$ cat src/rtl/zion_rr_onehot_arbiter.sv
// Round-robin one-hot arbiter with optional grant lock and beat limit.
// Combinational rotated first-set search, registered grant.
module zion_rr_onehot_arbiter #(
   parameter int WIDTH     = 8,
   parameter int LOCK      = 1,
   parameter int MAX_BEATS = 16,
   parameter int IDX_W     = $clog2(WIDTH)
) (
   input  logic             iClk,
   input  logic             iRst,
   input  logic [WIDTH-1:0] iReq,
   input  logic             iAck,
   input  logic             iLast,
   output logic [WIDTH-1:0] oGnt,
   output logic [IDX_W-1:0] oGntIdx,
   output logic             oVld,
   output logic             oForceRel
);

   localparam int CNT_W = (MAX_BEATS > 0) ? $clog2(MAX_BEATS + 1) : 1;
   localparam logic [CNT_W-1:0] CNT_LAST =
      CNT_W'((MAX_BEATS > 0) ? MAX_BEATS - 1 : 0);
   localparam bit LIMIT_EN = (LOCK != 0) && (MAX_BEATS != 0);
   localparam bit NO_LOCK  = (LOCK == 0);

   typedef enum logic {
      IDLE,
      GRANT
   } state_t;

   state_t           state_q, state_d;
   logic [WIDTH-1:0] gnt_q, gnt_d;
   logic [IDX_W-1:0] idx_q, idx_d;
   logic [IDX_W-1:0] ptr_q, ptr_d;
   logic [CNT_W-1:0] cnt_q, cnt_d;
   logic             frel_q, frel_d;

   logic [IDX_W-1:0] ptr_rel;
   logic [IDX_W-1:0] srch_ptr;
   logic [IDX_W:0]   srch_res;
   logic             srch_hit;
   logic [IDX_W-1:0] srch_idx;
   logic [WIDTH-1:0] srch_oh;
   logic             at_limit;
   logic             rel;

   // Walk from the highest offset down so the last hit is the first from ptr.
   function automatic logic [IDX_W:0] search(
      input logic [WIDTH-1:0] req,
      input logic [IDX_W-1:0] ptr
   );
      logic [IDX_W:0] res;
      int             p;
      res = '0;
      for (int k = WIDTH - 1; k >= 0; k--) begin
         p = int'(ptr) + k;
         if (p >= WIDTH) p = p - WIDTH;
         if (req[IDX_W'(p)]) res = {1'b1, IDX_W'(p)};
      end
      return res;
   endfunction

   assign ptr_rel  = (int'(idx_q) == WIDTH - 1) ? '0 : idx_q + 1'b1;
   assign srch_ptr = (state_q == GRANT) ? ptr_rel : ptr_q;
   assign srch_res = search(iReq, srch_ptr);
   assign srch_hit = srch_res[IDX_W];
   assign srch_idx = srch_res[IDX_W-1:0];
   assign srch_oh  = srch_hit ? (WIDTH'(1) << srch_idx) : '0;

   assign at_limit = LIMIT_EN && (cnt_q == CNT_LAST);
   assign rel      = iLast | NO_LOCK | at_limit;

   always_comb begin
      state_d = state_q;
      gnt_d   = gnt_q;
      idx_d   = idx_q;
      ptr_d   = ptr_q;
      cnt_d   = cnt_q;
      frel_d  = 1'b0;
      unique case (state_q)
         IDLE: begin
            if (srch_hit) begin
               state_d = GRANT;
               gnt_d   = srch_oh;
               idx_d   = srch_idx;
            end
         end
         GRANT: begin
            if (iAck && rel) begin
               ptr_d  = ptr_rel;
               cnt_d  = '0;
               frel_d = at_limit & ~iLast;
               gnt_d  = srch_oh;
               idx_d  = srch_idx;
               if (!srch_hit) state_d = IDLE;
            end else if (iAck && (cnt_q != '1)) begin
               cnt_d = cnt_q + 1'b1;
            end
         end
         default: state_d = IDLE;
      endcase
   end

   always_ff @(posedge iClk) begin
      if (iRst) begin
         state_q <= IDLE;
         gnt_q   <= '0;
         idx_q   <= '0;
         ptr_q   <= '0;
         cnt_q   <= '0;
         frel_q  <= 1'b0;
      end else begin
         state_q <= state_d;
         gnt_q   <= gnt_d;
         idx_q   <= idx_d;
         ptr_q   <= ptr_d;
         cnt_q   <= cnt_d;
         frel_q  <= frel_d;
      end
   end

   assign oGnt      = gnt_q;
   assign oGntIdx   = idx_q;
   assign oVld      = |gnt_q;
   assign oForceRel = frel_q;

endmodule
$ cat config.mk
export PLATFORM = ihp-sg13g2
export DESIGN_NAME = zion_rr_onehot_arbiter
export DESIGN_NICKNAME = d
export VERILOG_FILES = /design/src/rtl/zion_rr_onehot_arbiter.sv
export SDC_FILE = /design/constraint.sdc
export NUM_CORES = 1
export LEC_CHECK = 0
export ABC_CLOCK_PERIOD_IN_PS = 2900
export BUFFER_PORTS_ARGS = -buffer_cell sg13g2_buf_4
export CELL_PAD_IN_SITES_DETAIL_PLACEMENT = 0
export CELL_PAD_IN_SITES_GLOBAL_PLACEMENT = 1
export CORE_MARGIN = 20
export CORE_UTILIZATION = 51
export DETAILED_ROUTE_END_ITERATION = 7
export HOLD_SLACK_MARGIN = 0.06
export PLACE_DENSITY = 0.9
export REMOVE_ABC_BUFFERS = 1
export SKIP_LAST_GASP = 1
export SYNTH_ARGS = -nofsm -noshare
export SYNTH_HDL_FRONTEND = slang
export SYNTH_SLANG_ARGS = --single-unit
export TNS_END_PERCENT = 100
$ cat constraint.sdc
create_clock -name iClk -period 2.9 [get_ports iClk]
set_input_delay 0.435 -clock iClk [delete_from_list [all_inputs] [get_ports iClk]]
set_output_delay 0.435 -clock iClk [all_outputs]
set_load 0.02 [all_outputs]
Word level (Yosys, flattened, before mapping):

Cells that the tools add are included.

* add/subtract/negate cells: 17
* magnitude comparators: 16
* equal/unequal tests: 5
* shifts and indexed selects: 1
* multiplexer cells: 54
* bitwise gates (word level): 5
* reductions and logical operators: 8

Operators by type and width (number)
* 3-bit by 5-bit less-than comparator with 1-bit output (second input constant): 8
* 3-bit 2-to-1 mux: 12
* 4-bit 2-to-1 mux: 8
* 4-bit >= comparator (second input constant): 7
* 1-bit binary-select mux with 3-bit select: 8
* 8-bit 2-to-1 mux: 3
* 3-bit by 1-bit subtractor with 3-bit output (second input constant): 8
* 1-bit 2-to-1 mux: 18
* 3-bit by 3-bit adder with 4-bit output (second input constant): 4
* 8-bit case mux with 2 select lines: 1
* 5-bit 2-to-1 mux: 2
* 3-bit by 2-bit adder with 4-bit output (second input constant): 2
* 8-bit OR reduction: 1
* 1-bit by 3-bit << shifter with 8-bit output (first input constant): 1
* 3-bit case mux with 2 select lines: 1
* 2-bit AND reduction: 3
* 5-bit by 1-bit adder with 5-bit output (second input constant): 1
* 5-bit by 4-bit == test with 1-bit output (second input constant): 1
* 5-bit != test (second input constant): 1
* 3-bit by 1-bit adder with 4-bit output (second input constant): 1
* 3-bit by 4-bit >= comparator with 1-bit output (second input constant): 1
* 3-bit by 1-bit adder with 3-bit output (second input constant): 1
* 3-bit by 1-bit == test with 1-bit output (second input constant): 1
* 1-bit inverter: 3
* 8 further kinds: 9

* flip-flop bits (word level): 21
* input port bits: 12
* output and inout port bits: 13
* logic and storage cells: 112

Logic depth before layout (Yosys ltp):

Gate-level depths: netlist of the first run.

* depth after elaboration: 21
* mapped depth: 14
* mapped depth without buffers: 10

Worst setup path after synthesis of the first run:

Ideal clock, no wire load.

* path type: reg-to-reg
* start: reg idx_q[0] (netlist: oGntIdx[0])
* end: reg gnt_q[0] (netlist: oGnt[0])
* setup time: 118 ps
* data arrival time: 1790 ps
* required time: 2782 ps
* path slack: 992 ps
* stages on the path, launching flop included: 13
* path buffers: 2
* period minus slack after synthesis: 1908 ps
* cell sequence: dfrbpq_1 -> nand2_1 -> mux2_1 -> buf_4 -> and2_1 -> buf_2 -> mux4_1 -> a221oi_1 -> o21ai_1 -> a221oi_1 -> a21oi_2 -> nor4_1 -> mux2_1

* longest elaborated chain between the ends: 21
* elaborated cells on any way between the ends: 74
* classes of those cells: 16 x add/sub; 8 x order compare; 2 x eq/ne; 1 x shift; 46 x mux; 1 x reduce/logical

RTL lines
* start, declared: line 33 `logic [IDX_W-1:0] idx_q, idx_d;`
* start signal, assigned: line 115 `idx_q <= idx_d;`
* 3-bit by 1-bit adder with 3-bit output or 3-bit by 1-bit == test with 1-bit output (tied branches): line 63 `assign ptr_rel = (int'(idx_q) == WIDTH - 1) ? '0 : idx_q + 1'b1;`
* 3-bit 2-to-1 mux (*): line 63
* 3-bit 2-to-1 mux (*): line 64 `assign srch_ptr = (state_q == GRANT) ? ptr_rel : ptr_q;`
* 3-bit by 3-bit adder with 4-bit output: line 56 `p = int'(ptr) + k;`
* 4-bit >= comparator or 3-bit by 1-bit subtractor with 3-bit output (tied branches): line 57 `if (p >= WIDTH) p = p - WIDTH;`
* 3-bit 2-to-1 mux: line 57
* 1-bit binary-select mux with 3-bit select: line 58 `if (req[IDX_W'(p)]) res = {1'b1, IDX_W'(p)};`
* 1-bit 2-to-1 mux (not written as such) (2 in a row): line 58
* 4-bit 2-to-1 mux (7 in a row): line 58
* 4-bit 2-to-1 mux (*): line 58
* 1-bit by 3-bit << shifter with 8-bit output: line 68 `assign srch_oh = srch_hit ? (WIDTH'(1) << srch_idx) : '0;`
* 8-bit 2-to-1 mux: line 68
* 8-bit 2-to-1 mux (on tied branches): line 89, 82
* 8-bit case mux with 2 select lines: line 80 `unique case (state_q)`
* end signal, assigned: line 114 `gnt_q <= gnt_d;`
* end, declared: line 32 `logic [WIDTH-1:0] gnt_q, gnt_d;`

Every way passes the cells marked *; elsewhere a longest branch is shown, timed or not. The select of a mux whose other input is x is not followed.
A chain may end at the register's enable or synchronous reset.

Final worst setup path of the first run:

* start: reg state_q
* end: reg gnt_q[5] (netlist: oGnt[5])

* longest elaborated chain between the ends: 19
* elaborated cells on any way between the ends: 73
* classes of those cells: 15 x add/sub; 8 x order compare; 2 x eq/ne; 1 x shift; 45 x mux; 1 x bitwise; 1 x reduce/logical

RTL lines
* start, declared: line 31 `state_t state_q, state_d;`
* start signal, assigned: line 113 `state_q <= state_d;`
* 3-bit 2-to-1 mux: line 64
* 3-bit by 3-bit adder with 4-bit output: line 56
* 4-bit >= comparator or 3-bit by 1-bit subtractor with 3-bit output (tied branches): line 57
* 3-bit 2-to-1 mux: line 57
* 1-bit binary-select mux with 3-bit select: line 58
* 1-bit 2-to-1 mux (not written as such) (2 in a row): line 58
* 4-bit 2-to-1 mux (8 in a row): line 58
* 1-bit by 3-bit << shifter with 8-bit output: line 68
* 8-bit 2-to-1 mux: line 68
* 8-bit 2-to-1 mux (on tied branches): line 89, 82
* 8-bit case mux with 2 select lines: line 80

Parallel ways exist; a longest one is shown, timed or not. The select of a mux whose other input is x is not followed.

==> Implementation_results.wiki, run 1 <==
{| class="wikitable"
! Metric !! Value
|-
| Switching Fraction || 33.5%
|-
| Multi-input gate area || 2490 sq um
|-
| Min setup slack post-route || 0.503 ns
|-
| Cell type contributing the most total cell area after synthesis || sg13g2_dfrbpq_1
|-
| Combinational power share || 47.7%
|-
| Average cell area after synthesis || 14.1 sq um
|-
| Actual slew at the worst max-slew pin || 0.560 ns
|-
| Total via count after detailed routing || 2094
|-
| Reg area || 1030 sq um
|-
| Sequential share of the synthesized area || 26.8%
|-
| Post-layout net count || 333
|-
| Gr ovfl total || 0
|-
| Post-synthesis share of cell area spent on and, or, nand and nor gates || 29.5%
|-
| Cts bufs inserted || 5
|-
| Via density per instance || 6.50
|-
| Final non-filler cell total || 322
|-
| Most common flop cell mapped by yosys || sg13g2_dfrbpq_1
|-
| Final HPWL DP || 6250 microns
|-
| Final setup TNS || 0 ns
|-
| Total power || 1.14 mW
|-
| Pre-Repair DR Iteration Count || 4
|-
| Number of global-route vias before repair || 2121
|-
| CTS tree || done
|-
| Final setup violating endpoints || 0
|-
| Number of DRC markers in iteration 0 || 148
|-
| Global-route usage over all layers || 6.85%
|-
| VDD IR-drop max || 0.00215 V
|-
| Critical Path Sink Type || register
|-
| Xor and xnor fraction of the mapped netlist area || 1.14%
|-
| Resized cells post-CTS || 0
|-
| Power per unit of standard cell area || 263 nW/um^2
|-
| Count of hold buffers inserted by post-cts repair || 0
|-
| Number of buffer cells added on primary ports || 24
|-
| Placed Instances || 314
|-
| Wirelength, routed || 7700 microns
|-
| Number of buffers on the longest clock path || 2
|-
| Proportion of layout cells with a drive suffix above 1 || 10.9%
|-
| Post-Syn Instances || 271
|-
| Core Area || 7190 sq um
|-
| Critical path class || reg -> reg
|-
| Floorplan die area || 16000 sq um
|-
| Proportion of netlist area held by the largest area contributor || 26.8%
|-
| Die span in x || 127 microns
|-
| Combinational family with the most area after synthesis || simple AND/OR/NAND/NOR gates
|-
| Number of cell rows || 22
|-
| Antenna violations before repair || 0
|-
| Vert. Die Dim || 127 microns
|-
| Num tapcells || 0
|-
| Register clock-pin slew on the reported worst setup and hold paths || 0.04 ns
|-
| Required @ worst endpoint || 2.96 ns
|-
| First-pass GRT wire length || 12800 microns
|-
| Pin count of the biggest net entering global routing || 9
|-
| Drt drc || 0
|-
| Number of antenna-violating nets in the routed design || 0
|-
| Period minus WS final || 2.40 ns
|-
| Clock Skew || 0.00341 ns
|-
| Compound-Gate Fraction of Synth Area || 19.8%
|-
| Pre-CTS setup slack || 0.529 ns
|-
| Amount of wire on Metal4 after detailed routing || 255 microns
|-
| Pins over their fanout limit || 0
|-
| Internal power summed over all cells || 756 uW
|-
| Setup fix buffers added after clock tree synthesis || 0
|-
| Synth warn || 1
|-
| Maximum net fanout on the critical path || 8
|-
| Max-cap violations || 0
|-
| Max Clk Rate || 417 MHz
|-
| Number of hold violations in the final report || 0
|-
| Post-synthesis mux area share || 14.7%
|-
| Starting density of the core || 53.3%
|-
| Insertion delay to the later sink of the worst-skew pair || 0.19 ns
|-
| Wirelength per Cell || 23.9 microns
|-
| Count of unique library cells instantiated by Yosys || 34
|-
| Buffer cell driving the clock tree root || sg13g2_buf_4
|-
| Clock share of power || 11.6%
|-
| Max-slew violation count || 0
|-
| Depth of the CTS H-tree || 2
|-
| Area overhead of the layout relative to synthesis || 12.6%
|-
| Critical path startpoint category || register
|-
| I/O pin cnt || 25
|-
| FF+latch count, synth || 21
|-
| Metal3 Routed Length || 3310 microns
|-
| Biggest area contributors in the synthesized netlist || sg13g2_dfrbpq_1, sg13g2_mux4_1, sg13g2_a21oi_1
|-
| Routed length on Metal2 || 4140 microns
|-
| Net Sw Power || 380 uW
|-
| Share of the cycle needed by the critical path after routing || 82.6%
|-
| Endpoint arrival time on the critical path || 2.45 ns
|-
| Reported leakage power || 195 nW
|-
| Global placer's final weighted congestion || 0.476
|-
| Result of the run || completed
|-
| Clock sinks || 21
|-
| Post-Synthesis Cell Area || 3830 sq um
|-
| Power share of the sequential group || 40.7%
|-
| Remaining max-slew budget at the tightest pin || 77.7%
|-
| Unrepaired setup endpoints after global routing || no
|-
| Worst Hold Class || reg -> reg
|-
| Total inserted antenna cells || 0
|-
| Commonest non-fill, non-tap cell in the layout || sg13g2_buf_4
|-
| Fill count || 417
|-
| Highest-count cells in the layout ignoring fill and taps || sg13g2_buf_4, sg13g2_nand2_1, sg13g2_o21ai_1, sg13g2_a21oi_1
|}
## final cells by class
type / instances / share of cell area (%)
Clock buffer: 5 / 1.68
Clock inverter: 3 / 0.378
Inverter: 16 / 2.02
Multi-Input combinational cell: 216 / 57.8
Sequential cell: 21 / 23.8
Tie cell: 21 / 3.53
Timing Repair Buffer: 40 / 10.8
## power groups by stage
stage | Sequential (mW) | Clock (mW) | Combinational (mW)
final | 0.463 | 0.132 | 0.541
after global routing | 0.466 | 0.147 | 0.594
after CTS | 0.463 | 0.136 | 0.540
after detailed placement | 0.468 | 0 | 0.538
after global placement | 0.469 | 0 | 0.538
after floorplan | 0.478 | 0 | 0.366
## synth_stat cells, drive strengths merged, types with 2 or more instances
| library cell | count |
|---|---|
| and2 | 3 |
| nand2b | 13 |
| and4 | 2 |
| nor2b | 6 |
| nand3 | 11 |
| nor4 | 6 |
| o21ai | 26 |
| or2 | 5 |
| a221oi | 11 |
| a21o | 8 |
| inv | 16 |
| or4 | 4 |
| dfrbpq | 21 |
| mux4 | 10 |
| nor2 | 13 |
| nand2 | 28 |
| and3 | 5 |
| or3 | 3 |
| buf | 17 |
| xnor2 | 3 |
| a21oi | 27 |
| nand3b | 7 |
| nor3 | 13 |
| mux2 | 10 |
## critical path, stage by stage, from the launching register on
cell and delay [ns]:
sg13g2_dfrbpq_1 0.19, sg13g2_buf_1 0.16, sg13g2_buf_1 0.18, sg13g2_nor2b_1 0.08
sg13g2_a221oi_1 0.36, sg13g2_mux4_1 0.23, sg13g2_nand2_1 0.05, sg13g2_and4_1 0.21
sg13g2_nand3_1 0.14, sg13g2_o21ai_1 0.25, sg13g2_buf_1 0.23, sg13g2_nand3b_1 0.13
sg13g2_o21ai_1 0.06
## stage by stage
stage / utilization [%] / cell area (sq um) / hold WS (ns)
finish: 60.1 / 4320 / 0.305
global route: 60.1 / 4320 / 0.332
CTS: 60.1 / 4320 / 0.309
detailed placement: 58.8 / 4230 / 0.297
global placement: 58.8 / 4230 / 0.288
floorplan: - / 3760 / 0.273
## sequential cells by signal (all words and copies together) (netlist names)
register	flops
oForceRel	1
cnt_q	5
oGnt	8
state_q	1
oGntIdx	3
ptr_q	3
## metal layers
metal	track usage (%)	vias up	part of all wire [%]
Metal1	-	1097	-
Metal2	17.9	951	54
Metal5	0	-	0
Metal3	10.4	46	43
Metal4	0.0596	0	3.3
## cell families after synthesis
kind of cell	Yosys count
buffers and inverters	33
multiplexers	20
other	1
AO/OA/AOI/OAI	73
AND/OR/NAND/NOR	120
XOR/XNOR	3
flip-flops	21
## path summary, 6_finish.rpt
path,startpoint,depth (start not counted),endpoint,slack (ns)
worst max-delay path,state_q,12,oGnt[5],0.50
worst min-delay path,cnt_q[2],2,cnt_q[2],0.31
worst max register to register,state_q,12,oGnt[5],0.50
worst min register to register,cnt_q[2],2,cnt_q[2],0.31
No activity file was read; power rests on OpenSTA's default activity.
==> inputs of run 2 (changes only) <==
--- a/config.mk
+++ b/config.mk
@@ -5,15 +5,16 @@
 export SDC_FILE = /design/constraint.sdc
 export NUM_CORES = 1
 export LEC_CHECK = 0
-export ABC_CLOCK_PERIOD_IN_PS = 2900
+export ABC_AREA = 1
+export ABC_CLOCK_PERIOD_IN_PS = 2100
 export BUFFER_PORTS_ARGS = -buffer_cell sg13g2_buf_4
 export CELL_PAD_IN_SITES_DETAIL_PLACEMENT = 0
 export CELL_PAD_IN_SITES_GLOBAL_PLACEMENT = 1
 export CORE_MARGIN = 20
-export CORE_UTILIZATION = 51
+export CORE_UTILIZATION = 40
 export DETAILED_ROUTE_END_ITERATION = 7
 export HOLD_SLACK_MARGIN = 0.06
-export PLACE_DENSITY = 0.9
+export PLACE_DENSITY = 0.8
 export REMOVE_ABC_BUFFERS = 1
 export SKIP_LAST_GASP = 1
 export SYNTH_ARGS = -nofsm -noshare
==> constraint.sdc (replaced) <==
create_clock -name iClk -period 2.1 [get_ports iClk]
set_input_delay 0.315 -clock iClk [delete_from_list [all_inputs] [get_ports iClk]]
set_output_delay 0.315 -clock iClk [all_outputs]
set_load 0.02 [all_outputs]
==> run 2 against run 1 <==
  * Combinational power increased by 34%
  * Critical path type unchanged
  * Core utilization is 8.2 points lower
  * Flip-flop and latch count stayed put
  * Non-clock buffer count rose by 8
  * Count of clock-buffer cells in the layout stayed put
  * Fmax grew 27%
  * First-iteration DRC count decreased by 51%
  * Worst setup slack lost 0.29 ns
  * Cell count is 16% higher
==> Implementation_results.wiki, run 2 <==
{| class="wikitable"
! Metric !! Value
|-
| Critical Path Sink Type || register
|-
| Register clock-pin slew on the reported worst setup and hold paths || 0.05 ns (about the same)
|-
| Area overhead of the layout relative to synthesis || 20.7%
|-
| Top cells by instance count after synthesis || sg13g2_nand2_1, sg13g2_nor2_1, sg13g2_nand3_1
|-
| Remaining max-slew budget at the tightest pin || 92.4% (+15 points)
|-
| Biggest area contributors in the synthesized netlist || sg13g2_dfrbpq_1, sg13g2_nand2_1, sg13g2_nand2_2
|-
| Via density per instance || 5.08 (-22%)
|-
| Total via count after detailed routing || 1905 (-9.0%)
|-
| Synth warn || 1 (unchanged)
|-
| Worst Hold Class || in -> reg
|-
| Cell with the most instances after synthesis || sg13g2_nand2_1
|-
| Power per unit of standard cell area || 370 nW/um^2 (+41%)
|-
| Highest-count cells in the layout ignoring fill and taps || sg13g2_nand2_1, sg13g2_nor2_1, sg13g2_inv_1, sg13g2_nand2_2, sg13g2_buf_4
|-
| Actual slew at the worst max-slew pin || 0.191 ns (-0.369 ns)
|-
| Core Area || 8010 sq um (+12%)
|-
| Total inserted antenna cells || 0 (unchanged)
|-
| Launch instance of the worst register-to-register path || oGntIdx[0]
|-
| Number of DRC markers in iteration 0 || 72 (-51%)
|-
| Gr ovfl total || 0 (unchanged)
|-
| Number of cell rows || 23 (+4.5%)
|-
| Number of buffers on the longest clock path || 2 (unchanged)
|-
| Number of antenna-violating nets in the routed design || 0 (unchanged)
|-
| Floorplan die area || 17600 sq um (+9.8%)
|-
| Internal power summed over all cells || 970 uW (+28%)
|-
| Starting density of the core || 42.9% (-10 points)
|-
| Sequential share of the synthesized area || 29.9% (+3.1 points)
|-
| Cell area after layout || 4150 sq um (-3.8%)
|-
| Vert. Die Dim || 133 microns (+4.8%)
|-
| Worst Hold Launch || iLast
|-
| Maximum net fanout on the critical path || 8 (unchanged)
|-
| Critical path class || reg -> reg
|-
| Power share of the sequential group || 40.6% (about the same)
|-
| FF+latch count, synth || 21 (unchanged)
|-
| Post-Synthesis Cell Area || 3440 sq um (-10%)
|-
| Proportion of layout cells with a drive suffix above 1 || 22.7% (+12 points)
|-
| Endpoint arrival time on the critical path || 1.96 ns (-0.49 ns)
|-
| Number of buffer cells added on primary ports || 24 (unchanged)
|-
| Drt drc || 0 (unchanged)
|-
| Average cell area after synthesis || 11.3 sq um (-20%)
|-
| Final HPWL DP || 5380 microns (-14%)
|-
| Required @ worst endpoint || 2.17 ns (-0.79 ns)
|-
| Period minus WS final || 1.89 ns (-0.510 ns)
|-
| Reg area || 1030 sq um (+0.53%)
|-
| Max Clk Rate || 530 MHz (+27%)
|-
| Wirelength, routed || 6560 microns (-15%)
|-
| VDD IR-drop max || 0.00443 V (+110%)
|-
| Worst r2r path cells || 19 (+7)
|-
| Global placer's final weighted congestion || 0.485 (+1.9%)
|-
| Global-route usage over all layers || 5.34% (-1.5 points)
|-
| Reported leakage power || 258 nW (+32%)
|-
| Fin Hold WS || 0.264 ns (-0.0411 ns)
|-
| Area after DPL || 3940 sq um (-6.9%)
|-
| Flop-to-flop setup slack || 0.21 ns (-0.29 ns)
|-
| Final setup violating endpoints || 0 (unchanged)
|-
| I/O pin cnt || 25 (unchanged)
|-
| Multi-input gate area || 2140 sq um (-14%)
|-
| Hold Path End || oForceRel
|-
| Wirelength per Cell || 17.5 microns (-27%)
|-
| Number of global-route vias before repair || 1997 (-5.8%)
|-
| Antenna violations before repair || 0 (unchanged)
|-
| Insertion delay to the later sink of the worst-skew pair || 0.19 ns (about the same)
|-
| Die span in x || 133 microns (+4.8%)
|-
| CTS tree || done
|-
| Clock sinks || 21 (unchanged)
|-
| Pre-Repair DR Iteration Count || 4 (unchanged)
|-
| Combinational power share || 47.4% (-0.3 points)
|-
| Unrepaired setup endpoints after global routing || yes
|-
| Clock share of power || 12.1% (+0.5 points)
|-
| First-pass GRT wire length || 11000 microns (-14%)
|-
| Depth of the CTS H-tree || 2 (unchanged)
|-
| Count of unique library cells instantiated by Yosys || 24 (-29%)
|-
| Fill count || 497 (+19%)
|-
| Number of hold violations in the final report || 0 (unchanged)
|-
| Net Sw Power || 565 uW (+49%)
|-
| Commonest non-fill, non-tap cell in the layout || sg13g2_nand2_1
|-
| Pins over their fanout limit || 0 (unchanged)
|-
| Result of the run || completed
|-
| Count of hold buffers inserted by post-cts repair || 0 (unchanged)
|-
| Max-slew violation count || 0 (unchanged)
|-
| Cts bufs inserted || 5 (unchanged)
|-
| Max-cap violations || 0 (unchanged)
|-
| Clock Skew || 0.00234 ns (-0.00107 ns)
|-
| Critical path startpoint || oGntIdx[0]
|-
| End of the worst register-to-register path || oGnt[3]
|-
| Critical path startpoint category || register
|-
| Most common flop cell mapped by yosys || sg13g2_dfrbpq_1
|-
| Number of flip-flops under the largest register name || 8 (unchanged)
|-
| Buffer cell driving the clock tree root || sg13g2_buf_4
|-
| Pin count of the biggest net entering global routing || 9 (unchanged)
|-
| Hold path cells || 2 (unchanged)
|-
| Post-layout net count || 386 (+16%)
|-
| Num tapcells || 0 (unchanged)
|-
| Cell type contributing the most total cell area after synthesis || sg13g2_dfrbpq_1
|-
| Switching Fraction || 36.8% (+3.4 points)
|-
| Share of the cycle needed by the critical path after routing || 89.8% (+7.2 points)
|-
| Proportion of netlist area held by the largest area contributor || 29.9% (+3.1 points)
|-
| Post-Syn Instances || 304 (+12%)
|}
-- run 2: what timing repair did --
| action | CTS | global route |
|---|---|---|
| gates resized for setup | 0 | 11 |
| endpoints found under the setup margin | 0 | 11 |
| setup buffers | 0 | 13 |
-- run 2: how the worst max path moves through the flow --
stage | slack, ns | cells past startpoint | to
final | 0.21 | 19 | oGnt[3]
after global routing | -0.02 | 20 | oGnt[2]
after CTS | 0.06 | 18 | oGnt[3]
after detailed placement | 0.09 | 19 | oGnt[3]
after global placement | 0.05 | 19 | oGnt[3]
after floorplan | 0.13 | 17 | oGnt[6]
-- run 2: logic make-up after synthesis --
kind of cell,count (synthesis),share of synthesized area [%]
AOI/OAI and AO/OA,32,9.23
xor gates and xnor gates,3,1.27
buffers and inverters,37,8.28
DFF,21,29.9
other,1,0.211
and+or+nand+nor,210,51.1
-- run 2: critical path, stage by stage, from the launching register on --
cell and delay, ns:
sg13g2_dfrbpq_2 0.21, sg13g2_buf_2 0.10, sg13g2_nor2_2 0.07, sg13g2_inv_1 0.04
sg13g2_nand2_2 0.05, sg13g2_nand2_2 0.12, sg13g2_nand2_2 0.10, sg13g2_buf_1 0.09
sg13g2_nand3_1 0.10, sg13g2_nand3_1 0.10, sg13g2_nand2_2 0.08, sg13g2_nor2_2 0.10
sg13g2_nand2_2 0.07, sg13g2_nor2_2 0.09, sg13g2_a21oi_2 0.09, sg13g2_inv_4 0.06
sg13g2_buf_1 0.10, sg13g2_nand2_1 0.06, sg13g2_nor2b_1 0.08, sg13g2_nor2_1 0.05
-- run 2: power by group through the flow --
stage / Sequential, mW / Combinational (mW) / Clock (mW)
floorplan: 0.643 / 0.475 / 0
global placement: 0.629 / 0.701 / 0
detailed placement: 0.629 / 0.696 / 0
CTS: 0.622 / 0.699 / 0.193
global route: 0.627 / 0.825 / 0.208
finish: 0.624 / 0.727 / 0.185
-- run 2: final cells by class --
type                       instances  share of cell area, %
clock buffer                       5                   1.75
clock inverter                     3                  0.393
inverter                          32                   4.85
multi-input combinational        245                   51.6
sequential                        21                   24.9
tie                               21                   3.67
timing repair buffer              48                   12.8
-- run 2: layer usage --
layer / wire length, microns / GRT usage (%) / up-vias / share of wire (%)
Metal2: 3470 / 12.8 / 803 / 53
Metal3: 3060 / 9.03 / 6 / 47
Metal5: 0 / 0 / - / 0
Metal1: - / - / 1096 / -
Metal4: 25 / 0 / 0 / 0.38
-- run 2: stage by stage --
step | instances | setup WS (ns) | util [%] | TNS (ns) | total power, mW
2_1_floorplan | 319 | 0.133 | - | 0 | 1.12
3_5_place_dp | 355 | 0.0871 | 49.1 | 0 | 1.32
4_1_cts | 363 | 0.0647 | 50.2 | 0 | 1.51
3_3_place_gp | 355 | 0.0451 | 49.1 | 0 | 1.33
6_report | 375 | 0.213 | 51.8 | 0 | 1.54
5_1_grt | 375 | -0.0249 | 51.8 | -0.0624 | 1.66
==> inputs of run 3 (changes only) <==
--- a/config.mk
+++ b/config.mk
@@ -6,15 +6,15 @@
 export NUM_CORES = 1
 export LEC_CHECK = 0
 export ABC_AREA = 1
-export ABC_CLOCK_PERIOD_IN_PS = 2100
+export ABC_CLOCK_PERIOD_IN_PS = 2200
 export BUFFER_PORTS_ARGS = -buffer_cell sg13g2_buf_4
 export CELL_PAD_IN_SITES_DETAIL_PLACEMENT = 0
 export CELL_PAD_IN_SITES_GLOBAL_PLACEMENT = 1
 export CORE_MARGIN = 20
-export CORE_UTILIZATION = 40
+export CORE_UTILIZATION = 48
 export DETAILED_ROUTE_END_ITERATION = 7
 export HOLD_SLACK_MARGIN = 0.06
-export PLACE_DENSITY = 0.8
+export PLACE_DENSITY = 0.9
 export REMOVE_ABC_BUFFERS = 1
 export SKIP_LAST_GASP = 1
 export SYNTH_ARGS = -nofsm -noshare
==> constraint.sdc (replaced) <==
create_clock -name iClk -period 2.2 [get_ports iClk]
set_input_delay 0.33 -clock iClk [delete_from_list [all_inputs] [get_ports iClk]]
set_output_delay 0.33 -clock iClk [all_outputs]
set_load 0.02 [all_outputs]
==> run 3 against run 2 <==
  * Count of clock-buffer cells in the layout stayed put
  * Non-clock buffer count is 10 lower
  * Critical path depth is 2 lower
  * Clock skew hardly changed
  * Die area is 12% lower
  * First-iteration DRC count is 13% higher
  * Via count is 1.6% higher
  * Sequential share of layout area is 0.55 points higher
  * Fmax is 4.0% lower
  * Core utilization is 8.7 points higher
  * Total power is 5.8% lower
  * Critical endpoint unchanged
  * Largest cell class unchanged
  * Largest power group unchanged
  * Highest routed layer unchanged
==> Implementation_results.wiki, run 3 (same netlist as run 2, synthesis figures left out) <==
{| class="wikitable"
! Metric !! Value
|-
| Result of the run || completed
|-
| Gr ovfl total || 0 (unchanged)
|-
| CTS tree || done
|-
| Cts bufs inserted || 5 (unchanged)
|-
| Drt drc || 0 (unchanged)
|-
| GRT busiest layer || Metal2
|-
| Critical path startpoint category || register
|-
| Number of buffer cells added on primary ports || 24 (unchanged)
|-
| First-pass GRT wire length || 10700 microns (-2.4%)
|-
| Worst Hold Class || in -> reg
|-
| Floorplan die area || 15500 sq um (-12%)
|-
| Required @ worst endpoint || 2.26 ns (+0.09 ns)
|-
| Share of the cycle needed by the critical path after routing || 89.4% (-0.48 points)
|-
| Number of DRC markers in iteration 0 || 81 (+13%)
|-
| Pins over their fanout limit || 0 (unchanged)
|-
| Final setup violating endpoints || 0 (unchanged)
|-
| VDD IR-drop max || 0.00723 V (+63%)
|-
| Clock share of power || 12.0% (about the same)
|-
| Starting density of the core || 51.3% (+8.4 points)
|-
| Power share of the sequential group || 41.0% (+0.4 points)
|-
| Endpoint arrival time on the critical path || 2.03 ns (+0.07 ns)
|-
| Max-slew violation count || 0 (unchanged)
|-
| Buffer cell driving the clock tree root || sg13g2_buf_4
|-
| Reported leakage power || 180 nW (-30%)
|-
| Register clock-pin slew on the reported worst setup and hold paths || 0.04 ns (about the same)
|-
| Pre-Repair DR Iteration Count || 4 (unchanged)
|-
| Period minus WS final || 1.97 ns (+0.0793 ns)
|-
| I/O pin cnt || 25 (unchanged)
|-
| Wirelength per Cell || 18.0 microns (+2.9%)
|-
| Num tapcells || 0 (unchanged)
|-
| Global placer's final weighted congestion || 0.492 (+1.4%)
|-
| Critical path class || reg -> reg
|-
| Commonest non-fill, non-tap cell in the layout || sg13g2_nand2_1
|-
| Metal2 track demand over resource || 13.5% (+0.77 points)
|-
| Total power || 1.45 mW (-5.8%)
|-
| Count of hold buffers inserted by post-cts repair || 0 (unchanged)
|-
| Global-route usage over all layers || 5.86% (+0.52 points)
|-
| Remaining max-slew budget at the tightest pin || 92.2% (-0.20 points)
|-
| Highest-count cells in the layout ignoring fill and taps || sg13g2_nand2_1, sg13g2_nor2_1, sg13g2_inv_1
|-
| Number of cell rows || 21 (-8.7%)
|-
| Number of hold violations in the final report || 0 (unchanged)
|-
| Maximum net fanout on the critical path || 8 (unchanged)
|-
| Wirelength, routed || 6560 microns (+0.14%)
|-
| Max Clk Rate || 509 MHz (-4.0%)
|-
| Power per unit of standard cell area || 357 nW/um^2 (-3.6%)
|-
| Cell area after layout || 4060 sq um (-2.3%)
|-
| Number of buffers on the longest clock path || 2 (unchanged)
|-
| Total via count after detailed routing || 1936 (+1.6%)
|-
| Actual slew at the worst max-slew pin || 0.196 ns (+0.00497 ns)
|-
| Switching Fraction || 37.0% (+0.15 points)
|-
| Depth of the CTS H-tree || 2 (unchanged)
|-
| Insertion delay to the later sink of the worst-skew pair || 0.19 ns (about the same)
|-
| Net Sw Power || 535 uW (-5.4%)
|-
| Pin count of the biggest net entering global routing || 9 (unchanged)
|-
| Clock Skew || 0.00266 ns (+0.000325 ns)
|-
| Final setup TNS || 0 ns (unchanged)
|-
| Metal4 global-route usage || 0% (unchanged)
|-
| Number of global-route vias before repair || 1962 (-1.8%)
|-
| Combinational power share || 47.0% (-0.4 points)
|-
| Critical Path Sink Type || register
|-
| Clock sinks || 21 (unchanged)
|-
| Global routing usage on Metal3 || 10.3% (+1.2 points)
|-
| Number of antenna-violating nets in the routed design || 0 (unchanged)
|-
| Post-layout net count || 376 (-2.6%)
|-
| Area after DPL || 3920 sq um (-0.37%)
|-
| Final HPWL DP || 5550 microns (+3.1%)
|-
| Proportion of layout cells with a drive suffix above 1 || 21.6% (-1.0 points)
|-
| Number of flip-flops under the largest register name || 8 (unchanged)
|-
| Antenna violations before repair || 0 (unchanged)
|-
| Post-layout utilization of the core || 60.5% (+8.7 points)
|-
| Max-cap violations || 0 (unchanged)
|-
| Via density per instance || 5.30 (+4.4%)
|-
| Area overhead of the layout relative to synthesis || 17.9%
|-
| Internal power summed over all cells || 912 uW (-6.0%)
|-
| Die span in x || 125 microns (-6.1%)
|-
| Vert. Die Dim || 125 microns (-6.1%)
|-
| Total inserted antenna cells || 0 (unchanged)
|-
| Core Area || 6710 sq um (-16%)
|}
[run 3: cell count changes in the layout (fill, tap and decap cells not counted), sizes merged]
cell / before / now
buf: 53 / 43
[run 3: per-layer routing]
layer	wire length [microns]	vias up
Metal1	-	1074
Metal2	3450	845
Metal3	3050	17
Metal4	67	0
Metal5	0	-
[run 3: cell type report]
type | instances | area, sq um
fillers | 399 | 2650
multi-input cells | 245 | 2130
flip-flops and latches | 21 | 1030
repair buffers | 38 | 452
inverters | 32 | 201
tie cells | 21 | 152
clock buffers | 5 | 72.6
clock inverters | 3 | 16.3
[run 3: worst paths after layout]
kind	startpoint	endpoint	slack [ns]	depth (start not counted)
setup / recovery	oGntIdx[1]	oGnt[3]	0.23	17
hold / removal	iRst	oGnt[6]	0.28	2
setup reg to reg	oGntIdx[1]	oGnt[3]	0.23	17
hold reg to reg	cnt_q[1]	cnt_q[1]	0.30	2
[run 3: power groups by stage]
stage	logic [mW]	clock network, mW	registers, mW
2_1_floorplan	0.453	0	0.614
3_3_place_gp	0.671	0	0.600
3_5_place_dp	0.665	0	0.600
4_1_cts	0.668	0.181	0.594
5_1_grt	0.760	0.192	0.597
6_report	0.680	0.173	0.594
[run 3: what timing repair did]
action / in CTS / in global routing
setup buffers: 0 / 4
gates resized for setup: 0 / 6
endpoints found under the setup margin: 0 / 11
[run 3: critical path: stages (launching register included)]
cell             delay, ns
sg13g2_dfrbpq_1       0.24
sg13g2_buf_1          0.14
sg13g2_nand3_1        0.10
sg13g2_nand3_1        0.08
sg13g2_nand2_2        0.16
sg13g2_xnor2_1        0.14
sg13g2_nor2_1         0.08
sg13g2_nor2_1         0.12
sg13g2_inv_1          0.07
sg13g2_nor3_1         0.13
sg13g2_nand2_2        0.07
sg13g2_nor2_2         0.09
sg13g2_a21oi_2        0.09
sg13g2_inv_4          0.06
sg13g2_buf_1          0.10
sg13g2_nand2_1        0.05
sg13g2_nor2b_1        0.07
sg13g2_nor2_1         0.06
[run 3: per-stage QoR]
stage | setup slack (ns) | hold slack (ns) | std cells
detailed placement | 0.100 | 0.283 | 353
global route | -0.00361 | 0.276 | 365
global placement | 0.0670 | 0.279 | 353
floorplan | 0.233 | 0.262 | 319
CTS | 0.0858 | 0.282 | 361
finish | 0.234 | 0.284 | 365
